$ cat config.mk
export PLATFORM = ihp-sg13g2
export DESIGN_NAME = dmem_wbuf
export DESIGN_NICKNAME = d
export VERILOG_FILES = /design/src/rtl/dmem_wbuf_pkg.sv /design/src/rtl/dmem_wbuf_fifo.sv /design/src/rtl/dmem_wbuf.sv
export SDC_FILE = /design/constraint.sdc
export NUM_CORES = 1
export LEC_CHECK = 0
export ABC_AREA = 0
export BUFFER_PORTS_ARGS = -buffer_cell sg13g2_buf_4
export CAP_MARGIN = 0
export CORE_AREA = 20 20 276 279
export CTS_BUF_LIST = sg13g2_buf_4 sg13g2_buf_8
export CTS_CLUSTER_SIZE = 5
export DETAILED_ROUTE_END_ITERATION = 10
export DIE_AREA = 0 0 296 299
export PLACE_DENSITY = 0.79
export SLEW_MARGIN = 25
export SYNTH_ARGS = -nofsm -noshare
export SYNTH_HDL_FRONTEND = slang
export SYNTH_SLANG_ARGS = --single-unit
$ cat constraint.sdc
create_clock -name clk -period 2.77 [get_ports clk]
set_clock_uncertainty 0.1 [all_clocks]
set_input_delay 0.4155 -clock clk [delete_from_list [all_inputs] [get_ports clk]]
set_output_delay 0.4155 -clock clk [all_outputs]
set_load 0.005 [all_outputs]
$ cat src/rtl/dmem_wbuf_pkg.sv
// Shared memory-side types for the data-memory write buffer: the queued store
// entry and the word-address boundary used for merge and hazard matching.
package dmem_wbuf_pkg;

   localparam int WB_ADDR_W     = 32;
   localparam int WB_DATA_W     = 32;
   localparam int WB_STRB_W     = WB_DATA_W / 8;
   localparam int WORD_ADDR_LSB = 2;
   localparam int WORD_W        = WB_ADDR_W - WORD_ADDR_LSB;

   typedef struct packed {
      logic [WB_ADDR_W-1:0] addr;
      logic [WB_DATA_W-1:0] data;
      logic [WB_STRB_W-1:0] strb;
   } wbuf_entry_t;

   // Overlay the strobed bytes of new_data onto old_data.
   function automatic logic [WB_DATA_W-1:0] merge_bytes(
      input logic [WB_DATA_W-1:0] old_data,
      input logic [WB_DATA_W-1:0] new_data,
      input logic [WB_STRB_W-1:0] strb
   );
      logic [WB_DATA_W-1:0] res;
      res = old_data;
      for (int b = 0; b < WB_STRB_W; b++) begin
         if (strb[b]) res[8*b +: 8] = new_data[8*b +: 8];
      end
      return res;
   endfunction

endpackage

$ cat src/rtl/dmem_wbuf_fifo.sv
// Circular store queue with push, pop and tail-merge ports, plus a per-slot
// word-address match vector covering only occupied slots.
module dmem_wbuf_fifo
   import dmem_wbuf_pkg::*;
#(
   parameter int DEPTH = 4,
   parameter int CNT_W = $clog2(DEPTH + 1)
) (
   input  logic              clk,
   input  logic              reset,
   input  logic              push,
   input  logic              pop,
   input  logic              merge,
   input  wbuf_entry_t       wr_entry,
   input  logic [WORD_W-1:0] match_word,
   output wbuf_entry_t       head,
   output logic [WORD_W-1:0] tail_word,
   output logic [CNT_W-1:0]  count,
   output logic [DEPTH-1:0]  match
);

   localparam int PTR_W = $clog2(DEPTH);

   wbuf_entry_t      mem [DEPTH];
   logic [PTR_W-1:0] wr_ptr_reg;
   logic [PTR_W-1:0] rd_ptr_reg;
   logic [PTR_W-1:0] tail_ptr;
   logic [CNT_W-1:0] count_reg;

   assign tail_ptr = wr_ptr_reg - PTR_W'(1);

   // Storage needs no reset: occupancy alone decides which slots are live.
   always_ff @(posedge clk) begin
      if (push) begin
         mem[wr_ptr_reg] <= wr_entry;
      end else if (merge) begin
         mem[tail_ptr].data <= merge_bytes(mem[tail_ptr].data, wr_entry.data, wr_entry.strb);
         mem[tail_ptr].strb <= mem[tail_ptr].strb | wr_entry.strb;
      end
   end

   always_ff @(posedge clk or posedge reset) begin
      if (reset) begin
         wr_ptr_reg <= '0;
         rd_ptr_reg <= '0;
         count_reg  <= '0;
      end else begin
         if (push) wr_ptr_reg <= wr_ptr_reg + PTR_W'(1);
         if (pop)  rd_ptr_reg <= rd_ptr_reg + PTR_W'(1);
         if (push && !pop)      count_reg <= count_reg + CNT_W'(1);
         else if (pop && !push) count_reg <= count_reg - CNT_W'(1);
      end
   end

   assign head      = mem[rd_ptr_reg];
   assign tail_word = mem[tail_ptr].addr[WB_ADDR_W-1:WORD_ADDR_LSB];
   assign count     = count_reg;

   // A slot is live when its distance from the read pointer is below the count.
   for (genvar gi = 0; gi < DEPTH; gi++) begin : g_match
      logic [PTR_W-1:0] age;
      assign age       = PTR_W'(gi) - rd_ptr_reg;
      assign match[gi] = ({1'b0, age} < count_reg) &&
                         (mem[gi].addr[WB_ADDR_W-1:WORD_ADDR_LSB] == match_word);
   end

endmodule

$ cat src/rtl/dmem_wbuf.sv
// Posted store buffer between the core data port and the data RAM: stores are
// acknowledged on enqueue, drained in order; loads stall on word overlap.
module dmem_wbuf
   import dmem_wbuf_pkg::*;
#(
   parameter int  DEPTH  = 4,
   parameter int  ADDR_W = WB_ADDR_W,
   parameter int  DATA_W = WB_DATA_W,
   parameter int  MERGE  = 1,
   localparam int CNT_W  = $clog2(DEPTH + 1),
   localparam int STRB_W = DATA_W / 8
) (
   input  logic              clk,
   input  logic              reset,
   input  logic              c_wready,
   output logic              c_wvalid,
   input  logic [ADDR_W-1:0] c_waddr,
   input  logic [DATA_W-1:0] c_wdata,
   input  logic [STRB_W-1:0] c_wstrb,
   input  logic              c_rready,
   output logic              c_rvalid,
   input  logic [ADDR_W-1:0] c_raddr,
   output logic              c_rresp,
   output logic [DATA_W-1:0] c_rdata,
   output logic              m_wready,
   input  logic              m_wvalid,
   output logic [ADDR_W-1:0] m_waddr,
   output logic [DATA_W-1:0] m_wdata,
   output logic [STRB_W-1:0] m_wstrb,
   output logic              m_rready,
   input  logic              m_rvalid,
   output logic [ADDR_W-1:0] m_raddr,
   input  logic              m_rresp,
   input  logic [DATA_W-1:0] m_rdata,
   input  logic              flush_req,
   output logic              flush_done,
   output logic [CNT_W-1:0]  count,
   output logic [15:0]       hazard_cnt
);

   wbuf_entry_t       wr_entry;
   wbuf_entry_t       head;
   logic [WORD_W-1:0] tail_word;
   logic [DEPTH-1:0]  match;
   logic              full;
   logic              merge_ok;
   logic              push;
   logic              merge;
   logic              pop;
   logic              hazard;
   logic              m_wready_reg;
   logic [CNT_W-1:0]  count_next;
   logic [15:0]       hazard_cnt_reg;

   assign wr_entry = '{addr: c_waddr, data: c_wdata, strb: c_wstrb};
   assign full     = (count == CNT_W'(DEPTH));

   // Never merge into the entry the RAM may be sampling right now.
   assign merge_ok = (MERGE != 0) && (count != '0) &&
                     (tail_word == c_waddr[ADDR_W-1:WORD_ADDR_LSB]) &&
                     ((count >= CNT_W'(2)) || !m_wready_reg);

   assign c_wvalid = c_wready && !flush_req && (!full || merge_ok);
   assign merge    = c_wvalid && merge_ok;
   assign push     = c_wvalid && !merge_ok;
   assign pop      = m_wready_reg && m_wvalid;

   dmem_wbuf_fifo #(
      .DEPTH (DEPTH),
      .CNT_W (CNT_W)
   ) u_fifo (
      .clk        (clk),
      .reset      (reset),
      .push       (push),
      .pop        (pop),
      .merge      (merge),
      .wr_entry   (wr_entry),
      .match_word (c_raddr[ADDR_W-1:WORD_ADDR_LSB]),
      .head       (head),
      .tail_word  (tail_word),
      .count      (count),
      .match      (match)
   );

   always_comb begin
      count_next = count;
      if (push && !pop)      count_next = count + CNT_W'(1);
      else if (pop && !push) count_next = count - CNT_W'(1);
   end

   assign hazard = |match;

   always_ff @(posedge clk or posedge reset) begin
      if (reset) begin
         m_wready_reg   <= 1'b0;
         hazard_cnt_reg <= '0;
      end else begin
         m_wready_reg <= (count_next != '0);
         if (c_rready && hazard && (hazard_cnt_reg != 16'hFFFF))
            hazard_cnt_reg <= hazard_cnt_reg + 16'd1;
      end
   end

   assign m_wready   = m_wready_reg;
   assign m_waddr    = head.addr;
   assign m_wdata    = head.data;
   assign m_wstrb    = head.strb;
   assign m_rready   = c_rready && !hazard;
   assign m_raddr    = c_raddr;
   assign c_rvalid   = m_rvalid;
   assign c_rresp    = m_rresp;
   assign c_rdata    = m_rdata;
   assign flush_done = flush_req && (count == '0);
   assign hazard_cnt = hazard_cnt_reg;

endmodule

==> run metrics, run 1 <==
status finished with violations; failing checks max-fanout violations; Max-Cap Viols 0; Synth warnings 1; initial DRC count a little under 600; setup ws final 0.02366 ns; Slew @ Worst Pin 0.5408 ns; final hold slack 0.1947 ns; clock sink count around 300; Tapcell Cnt 0; CORE AREA 64790 um^2; vias per cell 6.301; vias in the first global route between 10k and 15k; Crit-path slowest cell nand4_1; first-pass GRT wire length 100.8 mm; fmax between 0.3 and 0.4 GHz; Metal4 WL 1.361 mm; synth cell count leaders 334 x mux2_1, 296 x dfrbpq_1, 224 x buf_1; Setup-failing EPs final 0; routability cong. 0.5700; post-route ant nets 0; cell area power density 566.3 nW/um^2; DRC violations left 0; drt wl/cell 37.20 um; Design Power 21.61 mW; # fillers about 3.1k; largest net degree at the start of global routing 17; critical path type flop to output port; Worst EP arrival ~2.2 ns; top-count cell post-synth mux2_1; aggregate global-route resource usage roughly 10%; fin area ~38000 um^2; Worst EP required approximately 2.3 ns; Reg2Reg Depth 15; IO Port Bufs 224; Synth area leader dfrbpq_1; end of the worst hold path hazard_cnt[7]$_DFFE_PP0P_; Critical Path End Type output port; initial core utilization between 40% and 50%; Largest register FFs approximately 270; Final Max Tran Viols 0; Seq/Total Area, Yosys 44.85%; Unique masters post-synth 35; Pleak just under 2000 nW; routed wl Metal3 between 20 and 30 mm; Buffers & Inverters on Critical Path 4; worst-path fanout max 7; First-pass DRT Iterations 5; Avg Synthesized Cell Area 22.85 um^2; Final #Nets 1984; HP Class flop to flop; # IOs about 300; mapped cell area 32330 um^2; row count 67; Layout Utilization about three fifths; CP max stage delay between 0.2 and 0.25 ns; CTS tree built; clock root buffer buf_8; FF+latch count, synth 296; grt total ovfl 0; Clock Latency Late Sink 0.33 ns; Slew HR 78.43%; layout cell share with drive strength beyond 1 20.83%; worst slack, placed -0.01869 ns; die height 299 um; Metal2 Routed Length around 37 mm; r2r startpoint u_fifo.wr_ptr_reg[0]$_DFFE_PP0P_; Hold Path Cell Cnt 1; H-Tree Level Count 4; Post-DP Area around 36000 um^2; Most used DFF post-synth dfrbpq_1; CTS max path bufs 3; final hold vios 0; CP top delay family simple AND/OR/NAND/NOR gates; CP Cell Sequence buf_8, buf_2, mux2_1, xor2_1, nor3_1, o21ai_1, nor4_2, nand4_1, buf_2, nor2_2, or2_1, buf_8; hold_buf cts 0; Num CTS Buffers 77; CP startpoint kind flop; Max VDD drop 11410 uV; R2R setup slack roughly 0.10 ns; final worst path period share 99.15%; Hold Path Origin hazard_cnt[7]$_DFFE_PP0P_; setup repair after global routing missed its margin true; Synth area leaders dfrbpq_1 45%, mux2_1 19%, mux4_1 14%; n_diodes 0; Synth Instances roughly 1.4k; top-area cell type share of the netlist area roughly 45%; max-fanout violation count 1; clock period minus worst slack 2.746 ns; CTS clk-pin slew, worst paths 0.03 ns; Detailed Route WL 68.75 mm; die area 88500 um^2; synth-to-layout area growth 18.05%; Worst R2R End u_fifo.mem[2][21]$_DFFE_PP_; DIE WIDTH 296 um; post-detail-place hpwl 53.36 mm; total number of vias 11.64k; initial antenna violation count 0
-- cell type report --
cell class                 count  area [um^2]  share of cell area (%)
clock buffer                  82         1934                   5.068
tie                          272         1974                   5.173
timing repair buffer         354         4590                   12.03
sequential                   296        14500                   38.01
inverter                      18        99.79                  0.2615
multi-input combinational    825        15060                   39.45
clock inverter                 1        5.443                 0.01426
-- per-layer routing --
layer	track usage, %	part of all wire [%]	up-vias
Metal1	-	-	5898
Metal3	15.66	44	207
Metal5	0	0.010	-
Metal2	25.19	54	5537
Metal4	0.07785	2.0	2
-- cells in the final DEF (no fill, tap or decap), drive strengths merged, types with 7 or more instances in the layout --
master	count
a21oi	11
and2	7
buf	436
dfrbpq	296
inv	19
mux2	334
mux4	118
nand2	19
nand3	9
nand4	18
nor2	25
nor3	25
nor4	31
o21ai	18
tiehi	272
xnor2	45
xor2	130
-- metrics by stage --
| step | TNS (ns) | instances |
|---|---|---|
| after CTS | 0 | 1844 |
| after global routing | -0.7311 | 1848 |
| after detailed placement | -0.05814 | 1759 |
| final | 0 | 1848 |
| after global placement | 0 | 1759 |
| after floorplan | 0 | 1686 |
-- worst max path at each step --
stage,to,cells past startpoint,start,slack [ns]
after CTS,c_wvalid,11,u_fifo.wr_ptr_reg[0]$_DFFE_PP0P_,0.005
after global routing,c_wvalid,12,u_fifo.wr_ptr_reg[0]$_DFFE_PP0P_,-0.14
after floorplan,u_fifo.mem[3][10]$_DFFE_PP_,14,c_waddr[20],0.65
final,c_wvalid,12,u_fifo.wr_ptr_reg[0]$_DFFE_PP0P_,0.02
after global placement,u_fifo.mem[3][35]$_DFFE_PP_,14,u_fifo.wr_ptr_reg[0]$_DFFE_PP0P_,0.03
after detailed placement,u_fifo.mem[3][35]$_DFFE_PP_,14,u_fifo.wr_ptr_reg[0]$_DFFE_PP0P_,-0.02
-- what timing repair did --
action,in CTS,in global routing
setup endpoints to repair,48,164
gates resized for setup,13,14
setup buffers,2,4
pin swaps,6,4
-- cells by family (layout without fill, tap and decap cells) --
group | count (synthesis) | in the layout | share of synthesized area (%)
mux | 452 | 452 | 32.65
flops | 296 | 296 | 44.85
buf+inv | 293 | 455 | 8.677
xor+xnor | 175 | 175 | 7.857
simple gates | 155 | 155 | 4.546
compound gates | 43 | 43 | 1.391
other cells | 1 | 272 | 0.02245
-- worst reg2reg max path: cells and delay by family (launching register included) --
kind,cells,stage delay (ns)
DFF,1,0.21
and+or+nand+nor,4,0.62
xor gates and xnor gates,1,0.11
AOI/OAI and AO/OA,1,0.17
muxes,3,0.55
buffers and inverters,6,0.78
-- power by group --
| part | internal, mW | total (mW) | switching, mW |
|---|---|---|---|
| Combinational | 5.15 | 8.27 | 3.12 |
| Clock | 2.17 | 3.48 | 1.32 |
| Sequential | 8.55 | 9.86 | 1.31 |
(Power assumes the default switching activity.)
==> run 2: changes to the inputs <==
--- a/config.mk
+++ b/config.mk
@@ -14,6 +14,7 @@
 export DETAILED_ROUTE_END_ITERATION = 10
 export DIE_AREA = 0 0 296 299
 export PLACE_DENSITY = 0.79
+export RECOVER_POWER = 25
 export SLEW_MARGIN = 25
 export SYNTH_ARGS = -nofsm -noshare
 export SYNTH_HDL_FRONTEND = slang
==> run metrics, run 2 (synthesis gave the netlist of run 1 again) <==
status finished with violations; failing checks max-fanout violations; CTS max path bufs 3; die height around 300 um; Critical Path End Type output port; Reg2Reg Depth 15; Sw Pwr about 5.7 mW; drt wl/cell ~37 um; CP Cell Sequence buf_8, buf_1, mux2_1, xor2_1, nor3_1, o21ai_1, nor4_2, nand4_1, buf_2, nor2_2, or2_1, buf_8; IO Port Bufs 224; Max-Cap Viols 0; fin area 38160 um^2; post-route ant nets 0; CORE AREA 64790 um^2; clock sink count 296; Layout Utilization 58.89%; CP startpoint kind flop; Design Power 21.59 mW; HP Class flop to flop; Slew @ Worst Pin ~0.54 ns; Slew HR 78.66%; synth-to-layout area growth 18.03%; routability cong. 0.5700; critical path type flop to output port; share of total power in combinational logic 38.2%; First-pass DRT Iterations 5; vias in the first global route 12.52k; initial DRC count 602; initial core utilization 49.89%; Worst R2R End u_fifo.mem[2][21]$_DFFE_PP_; row count 67; most common cell after layout, fill and taps aside mux2_1; fmax 0.3661 GHz; H-Tree Level Count 4; Final #Nets 1984; Final Max Tran Viols 0; cell area power density 565.9 nW/um^2; CP max stage delay 0.23 ns; Crit-path slowest cell nand4_1; clock network power share about 16%; worst-path fanout max 7; Tapcell Cnt 0; post-detail-place hpwl 53.36 mm; Detailed Route WL approximately 70 mm; Worst EP arrival 2.22 ns; clock period minus worst slack 2.731 ns; Max VDD drop 11510 uV; CTS tree built; final worst path period share between 90% and 100%; commonest cells after routing, fill and taps aside 326 x mux2_1, 294 x dfrbpq_1, 272 x tiehi; grt total ovfl 0; initial antenna violation count 1; total number of vias 11.64k; largest net degree at the start of global routing 17; share of power burned in registers 45.6%; Clock Latency Late Sink 0.33 ns; Sw Share 26.53%; layout cell share with drive strength beyond 1 between 10% and 20%; DRC violations left 0; CTS clk-pin slew, worst paths about 0.03 ns; clock root buffer buf_8; Setup-failing EPs final 0; Pleak 1965 nW; Critical path destination c_wvalid; Internal Power 15.86 mW; setup repair after global routing missed its margin true; # IOs 297; vias per cell ~6.3; Num CTS Buffers 77; final hold vios 0; Largest register FFs between 200 and 300; origin of the worst setup path u_fifo.wr_ptr_reg[0]$_DFFE_PP0P_; r2r startpoint u_fifo.wr_ptr_reg[0]$_DFFE_PP0P_; DIE WIDTH 296 um; R2R setup slack ~0.12 ns; hold_buf cts 0; max-fanout violation count 1; CP dominant cell by count buf_8; first-pass GRT wire length slightly above 100 mm; aggregate global-route resource usage under 10%; die area roughly 89000 um^2; n_diodes 0; Worst EP required 2.25 ns; Post-DP Area 36050 um^2
[run 2: changes by cell type in the layout (fill, tap and decap cells not counted)]
| cell | previous run | this run |
|---|---|---|
| buf_4 | 239 | 197 |
| dlygate4sd2_1 | 0 | 41 |
| buf_1 | 73 | 74 |
[run 2: cell type report]
type,count,area (um^2)
tie,272,1974
fill,3143,26640
timing repair buffer,354,4583
sequential,296,14500
multi-input combinational,825,15060
clock buffer,82,1934
clock inverter,1,5.443
inverter,18,99.79
[run 2: timing repair]
action                     CTS  global route
setup endpoints to repair   48           164
pin swaps                    6             4
resized for setup           13            14
setup buffers                2             4
[run 2: layer usage]
| metal | vias up | wire [um] | track usage (%) |
|---|---|---|---|
| Metal1 | 5900 | - | - |
| Metal2 | 5542 | 37410 | 25.19 |
| Metal3 | 199 | 29920 | 15.66 |
| Metal4 | 0 | 1482 | 0.07785 |
| Metal5 | - | 0 | 0 |
[run 2: worst min-delay path by stage]
stage	from	to	slack (ns)	cells after the start
after floorplan	hazard_cnt[4]$_DFFE_PP0P_	hazard_cnt[4]$_DFFE_PP0P_	0.17	1
after global placement	hazard_cnt[7]$_DFFE_PP0P_	hazard_cnt[7]$_DFFE_PP0P_	0.18	1
after detailed placement	hazard_cnt[11]$_DFFE_PP0P_	hazard_cnt[11]$_DFFE_PP0P_	0.19	1
after CTS	c_waddr[1]	u_fifo.mem[2][37]$_DFFE_PP_	0.15	2
after global routing	c_waddr[1]	u_fifo.mem[2][37]$_DFFE_PP_	0.15	2
final	hazard_cnt[4]$_DFFE_PP0P_	hazard_cnt[4]$_DFFE_PP0P_	0.19	1
[run 2: metrics by stage]
stage | std cells | worst slack (ns) | hold WS, ns | setup TNS, ns
floorplan | 1686 | 0.6519 | 0.1736 | 0
global placement | 1759 | 0.03287 | 0.1845 | 0
detailed placement | 1759 | -0.01869 | 0.1902 | -0.05814
CTS | 1844 | 0.005375 | 0.1531 | 0
global route | 1848 | -0.1398 | 0.1491 | -0.7311
finish | 1848 | 0.03885 | 0.1944 | 0
[run 2: power groups by stage]
stage | Combinational (mW) | Clock, mW | Sequential, mW
3_3_place_gp | 8.09 | 0 | 9.79
2_1_floorplan | 6.08 | 0 | 9.18
4_1_cts | 8.29 | 3.49 | 9.84
5_1_grt | 8.80 | 3.68 | 10.0
3_5_place_dp | 8.16 | 0 | 9.89
6_report | 8.26 | 3.48 | 9.85
[run 2: critical path: cells and delay by family (launching register included)]
family                    cells  cell delay, ns
AOI/OAI and AO/OA             1            0.18
xor gates and xnor gates      1            0.10
buffers and inverters         4            0.48
DFF                           1            0.21
muxes                         1            0.19
and+or+nand+nor               5            0.73
==> run 3: changes to the inputs <==
--- a/config.mk
+++ b/config.mk
@@ -8,11 +8,11 @@
 export ABC_AREA = 0
 export BUFFER_PORTS_ARGS = -buffer_cell sg13g2_buf_4
 export CAP_MARGIN = 0
-export CORE_AREA = 20 20 276 279
+export CORE_AREA = 18 18 274 277
 export CTS_BUF_LIST = sg13g2_buf_4 sg13g2_buf_8
 export CTS_CLUSTER_SIZE = 5
 export DETAILED_ROUTE_END_ITERATION = 10
-export DIE_AREA = 0 0 296 299
+export DIE_AREA = 0 0 292 295
 export PLACE_DENSITY = 0.79
 export RECOVER_POWER = 25
 export SLEW_MARGIN = 25
==> run metrics, run 3 (synthesis gave the netlist of run 1 again) <==
status finished with violations; failing checks max-fanout violations; max-fanout violation count 1; Slew @ Worst Pin about 0.54 ns; Setup-failing EPs final 0; Max VDD drop 11890 uV; H-Tree Level Count 4; # IOs 297; Hold Path Cell Cnt 3; r2r startpoint u_fifo.wr_ptr_reg[0]$_DFFE_PP0P_; CTS clk-pin slew, worst paths 0.03 ns; clock root buffer buf_8; final worst path period share 99.42%; clock period minus worst slack 2.754 ns; # fillers between 3k and 4k; largest net degree at the start of global routing 17; commonest cells after routing, fill and taps aside 334 x mux2_1, 294 x dfrbpq_1, 272 x tiehi; die height just under 300 um; Slew HR 78.56%; CP top delay family buffers and inverters; Worst EP arrival 2.24 ns; CORE AREA 65640 um^2; IO Port Bufs approximately 220; HP Class input port to flop; Worst EP required 2.25 ns; fin area 38150 um^2; Critical Path End Type output port; fmax 0.3631 GHz; worst slack, placed -0.1760 ns; R2R setup slack 0.09 ns; DRC violations left 0; initial core utilization 49.25%; Largest register FFs 272; layout cell share with drive strength beyond 1 17.03%; Design Power 21.62 mW; setup ws final approximately 0.016 ns; CTS tree built; Clock Latency Late Sink approximately 0.34 ns; Worst R2R End u_fifo.mem[1][7]$_DFFE_PP_; setup repair after global routing missed its margin true; Post-DP Area approximately 36000 um^2; Max-Cap Viols 0; clock sink count 296; hold_buf cts 0; end of the worst hold path u_fifo.rd_ptr_reg[1]$_DFFE_PP0P_; Hold Path Origin m_wvalid; Num CTS Buffers 77; register area 14500 um^2; area of the multi-input gates ~15000 um^2; routability cong. 0.5482; critical path type flop to output port; die area 86140 um^2; first-pass GRT wire length 99.24 mm; DIE WIDTH 292 um; Final Max Tran Viols 0; aggregate global-route resource usage 10.24%; Tapcell Cnt 0; Buffers & Inverters on Critical Path 5; initial DRC count 600; First-pass DRT Iterations 5; initial antenna violation count 0; vias per cell 6.313; CP startpoint kind flop; n_diodes 0; row count 68; grt total ovfl 0; worst-path fanout max 4; final hold vios 0; Crit-path slowest cell mux4_1; Detailed Route WL 68.38 mm; total number of vias 11.68k; CTS max path bufs 3; post-route ant nets 0; vias in the first global route 12.37k; drt wl/cell about 37 um; CP Cell Sequence buf_1, buf_1, mux4_1, xor2_1, nor4_2, nand4_1, buf_2, nor2_2, buf_8, or2_1, buf_8; Reg2Reg Depth 12; cell area power density 566.8 nW/um^2; most common cell after layout, fill and taps aside mux2_1; Final #Nets 1986; CP max stage delay 0.28 ns; synth-to-layout area growth 17.99%; post-detail-place hpwl 53.32 mm; Pleak 2017 nW
run 3: cell types whose count changed in the layout (fill, tap and decap cells not counted), sizes merged:
cell	before	now
buf	395	390
dlygate4sd2	41	48
run 3: metrics by stage:
stage               hold WS, ns  TNS (ns)  instances  utilization, %
detailed placement       0.1892    -25.09       1751           54.68
global route             0.1559  -0.09627       1850           58.12
global placement         0.1834    -20.25       1751           54.68
floorplan                0.1736         0       1686               -
CTS                      0.1635  -0.02142       1848           58.04
finish                   0.1850         0       1850           58.12
run 3: layer usage:
layer   GRT usage [%]  routed length (um)  part of all wire [%]
Metal5              0                  41                 0.060
Metal2          26.18               37190                    54
Metal4         0.3731                2083                   3.0
Metal3          15.60               29070                    43
run 3: worst max-delay path by stage:
stage	depth (start not counted)	start	slack [ns]	endpoint
floorplan	14	c_waddr[20]	0.65	u_fifo.mem[3][10]$_DFFE_PP_
global placement	12	u_fifo.wr_ptr_reg[0]$_DFFE_PP0P_	-0.15	u_fifo.mem[2][56]$_DFFE_PP_
detailed placement	12	u_fifo.wr_ptr_reg[0]$_DFFE_PP0P_	-0.18	u_fifo.mem[2][33]$_DFFE_PP_
CTS	13	u_fifo.wr_ptr_reg[0]$_DFFE_PP0P_	-0.02	c_wvalid
global route	13	u_fifo.wr_ptr_reg[0]$_DFFE_PP0P_	-0.1	c_wvalid
finish	11	u_fifo.wr_ptr_reg[0]$_DFFE_PP0P_	0.02	c_wvalid
run 3: report_power, final:
part	switching, mW	internal [mW]
Sequential	1.34	8.55
Combinational	3.10	5.17
Clock	1.29	2.17
run 3: layout make-up:
class	count	area share (%)
Multi-Input combinational cell	825	39.42
Inverter	18	0.2616
Sequential cell	296	38.02
Clock buffer	82	5.070
Timing Repair Buffer	356	12.03
Tie cell	272	5.175
Clock inverter	1	0.01427
run 3: worst register-to-register path: cells and delay by family (launching register included):
family | cells | stage delay (ns)
DFF | 1 | 0.21
buffers and inverters | 5 | 0.79
muxes | 2 | 0.46
AOI/OAI and AO/OA | 1 | 0.30
and+or+nand+nor | 3 | 0.52
xor gates and xnor gates | 1 | 0.16
run 3: what timing repair did:
item | CTS | global route
pin swaps | 5 | 6
setup buffers | 14 | 2
resized for setup | 23 | 12
setup endpoints to repair | 217 | 179
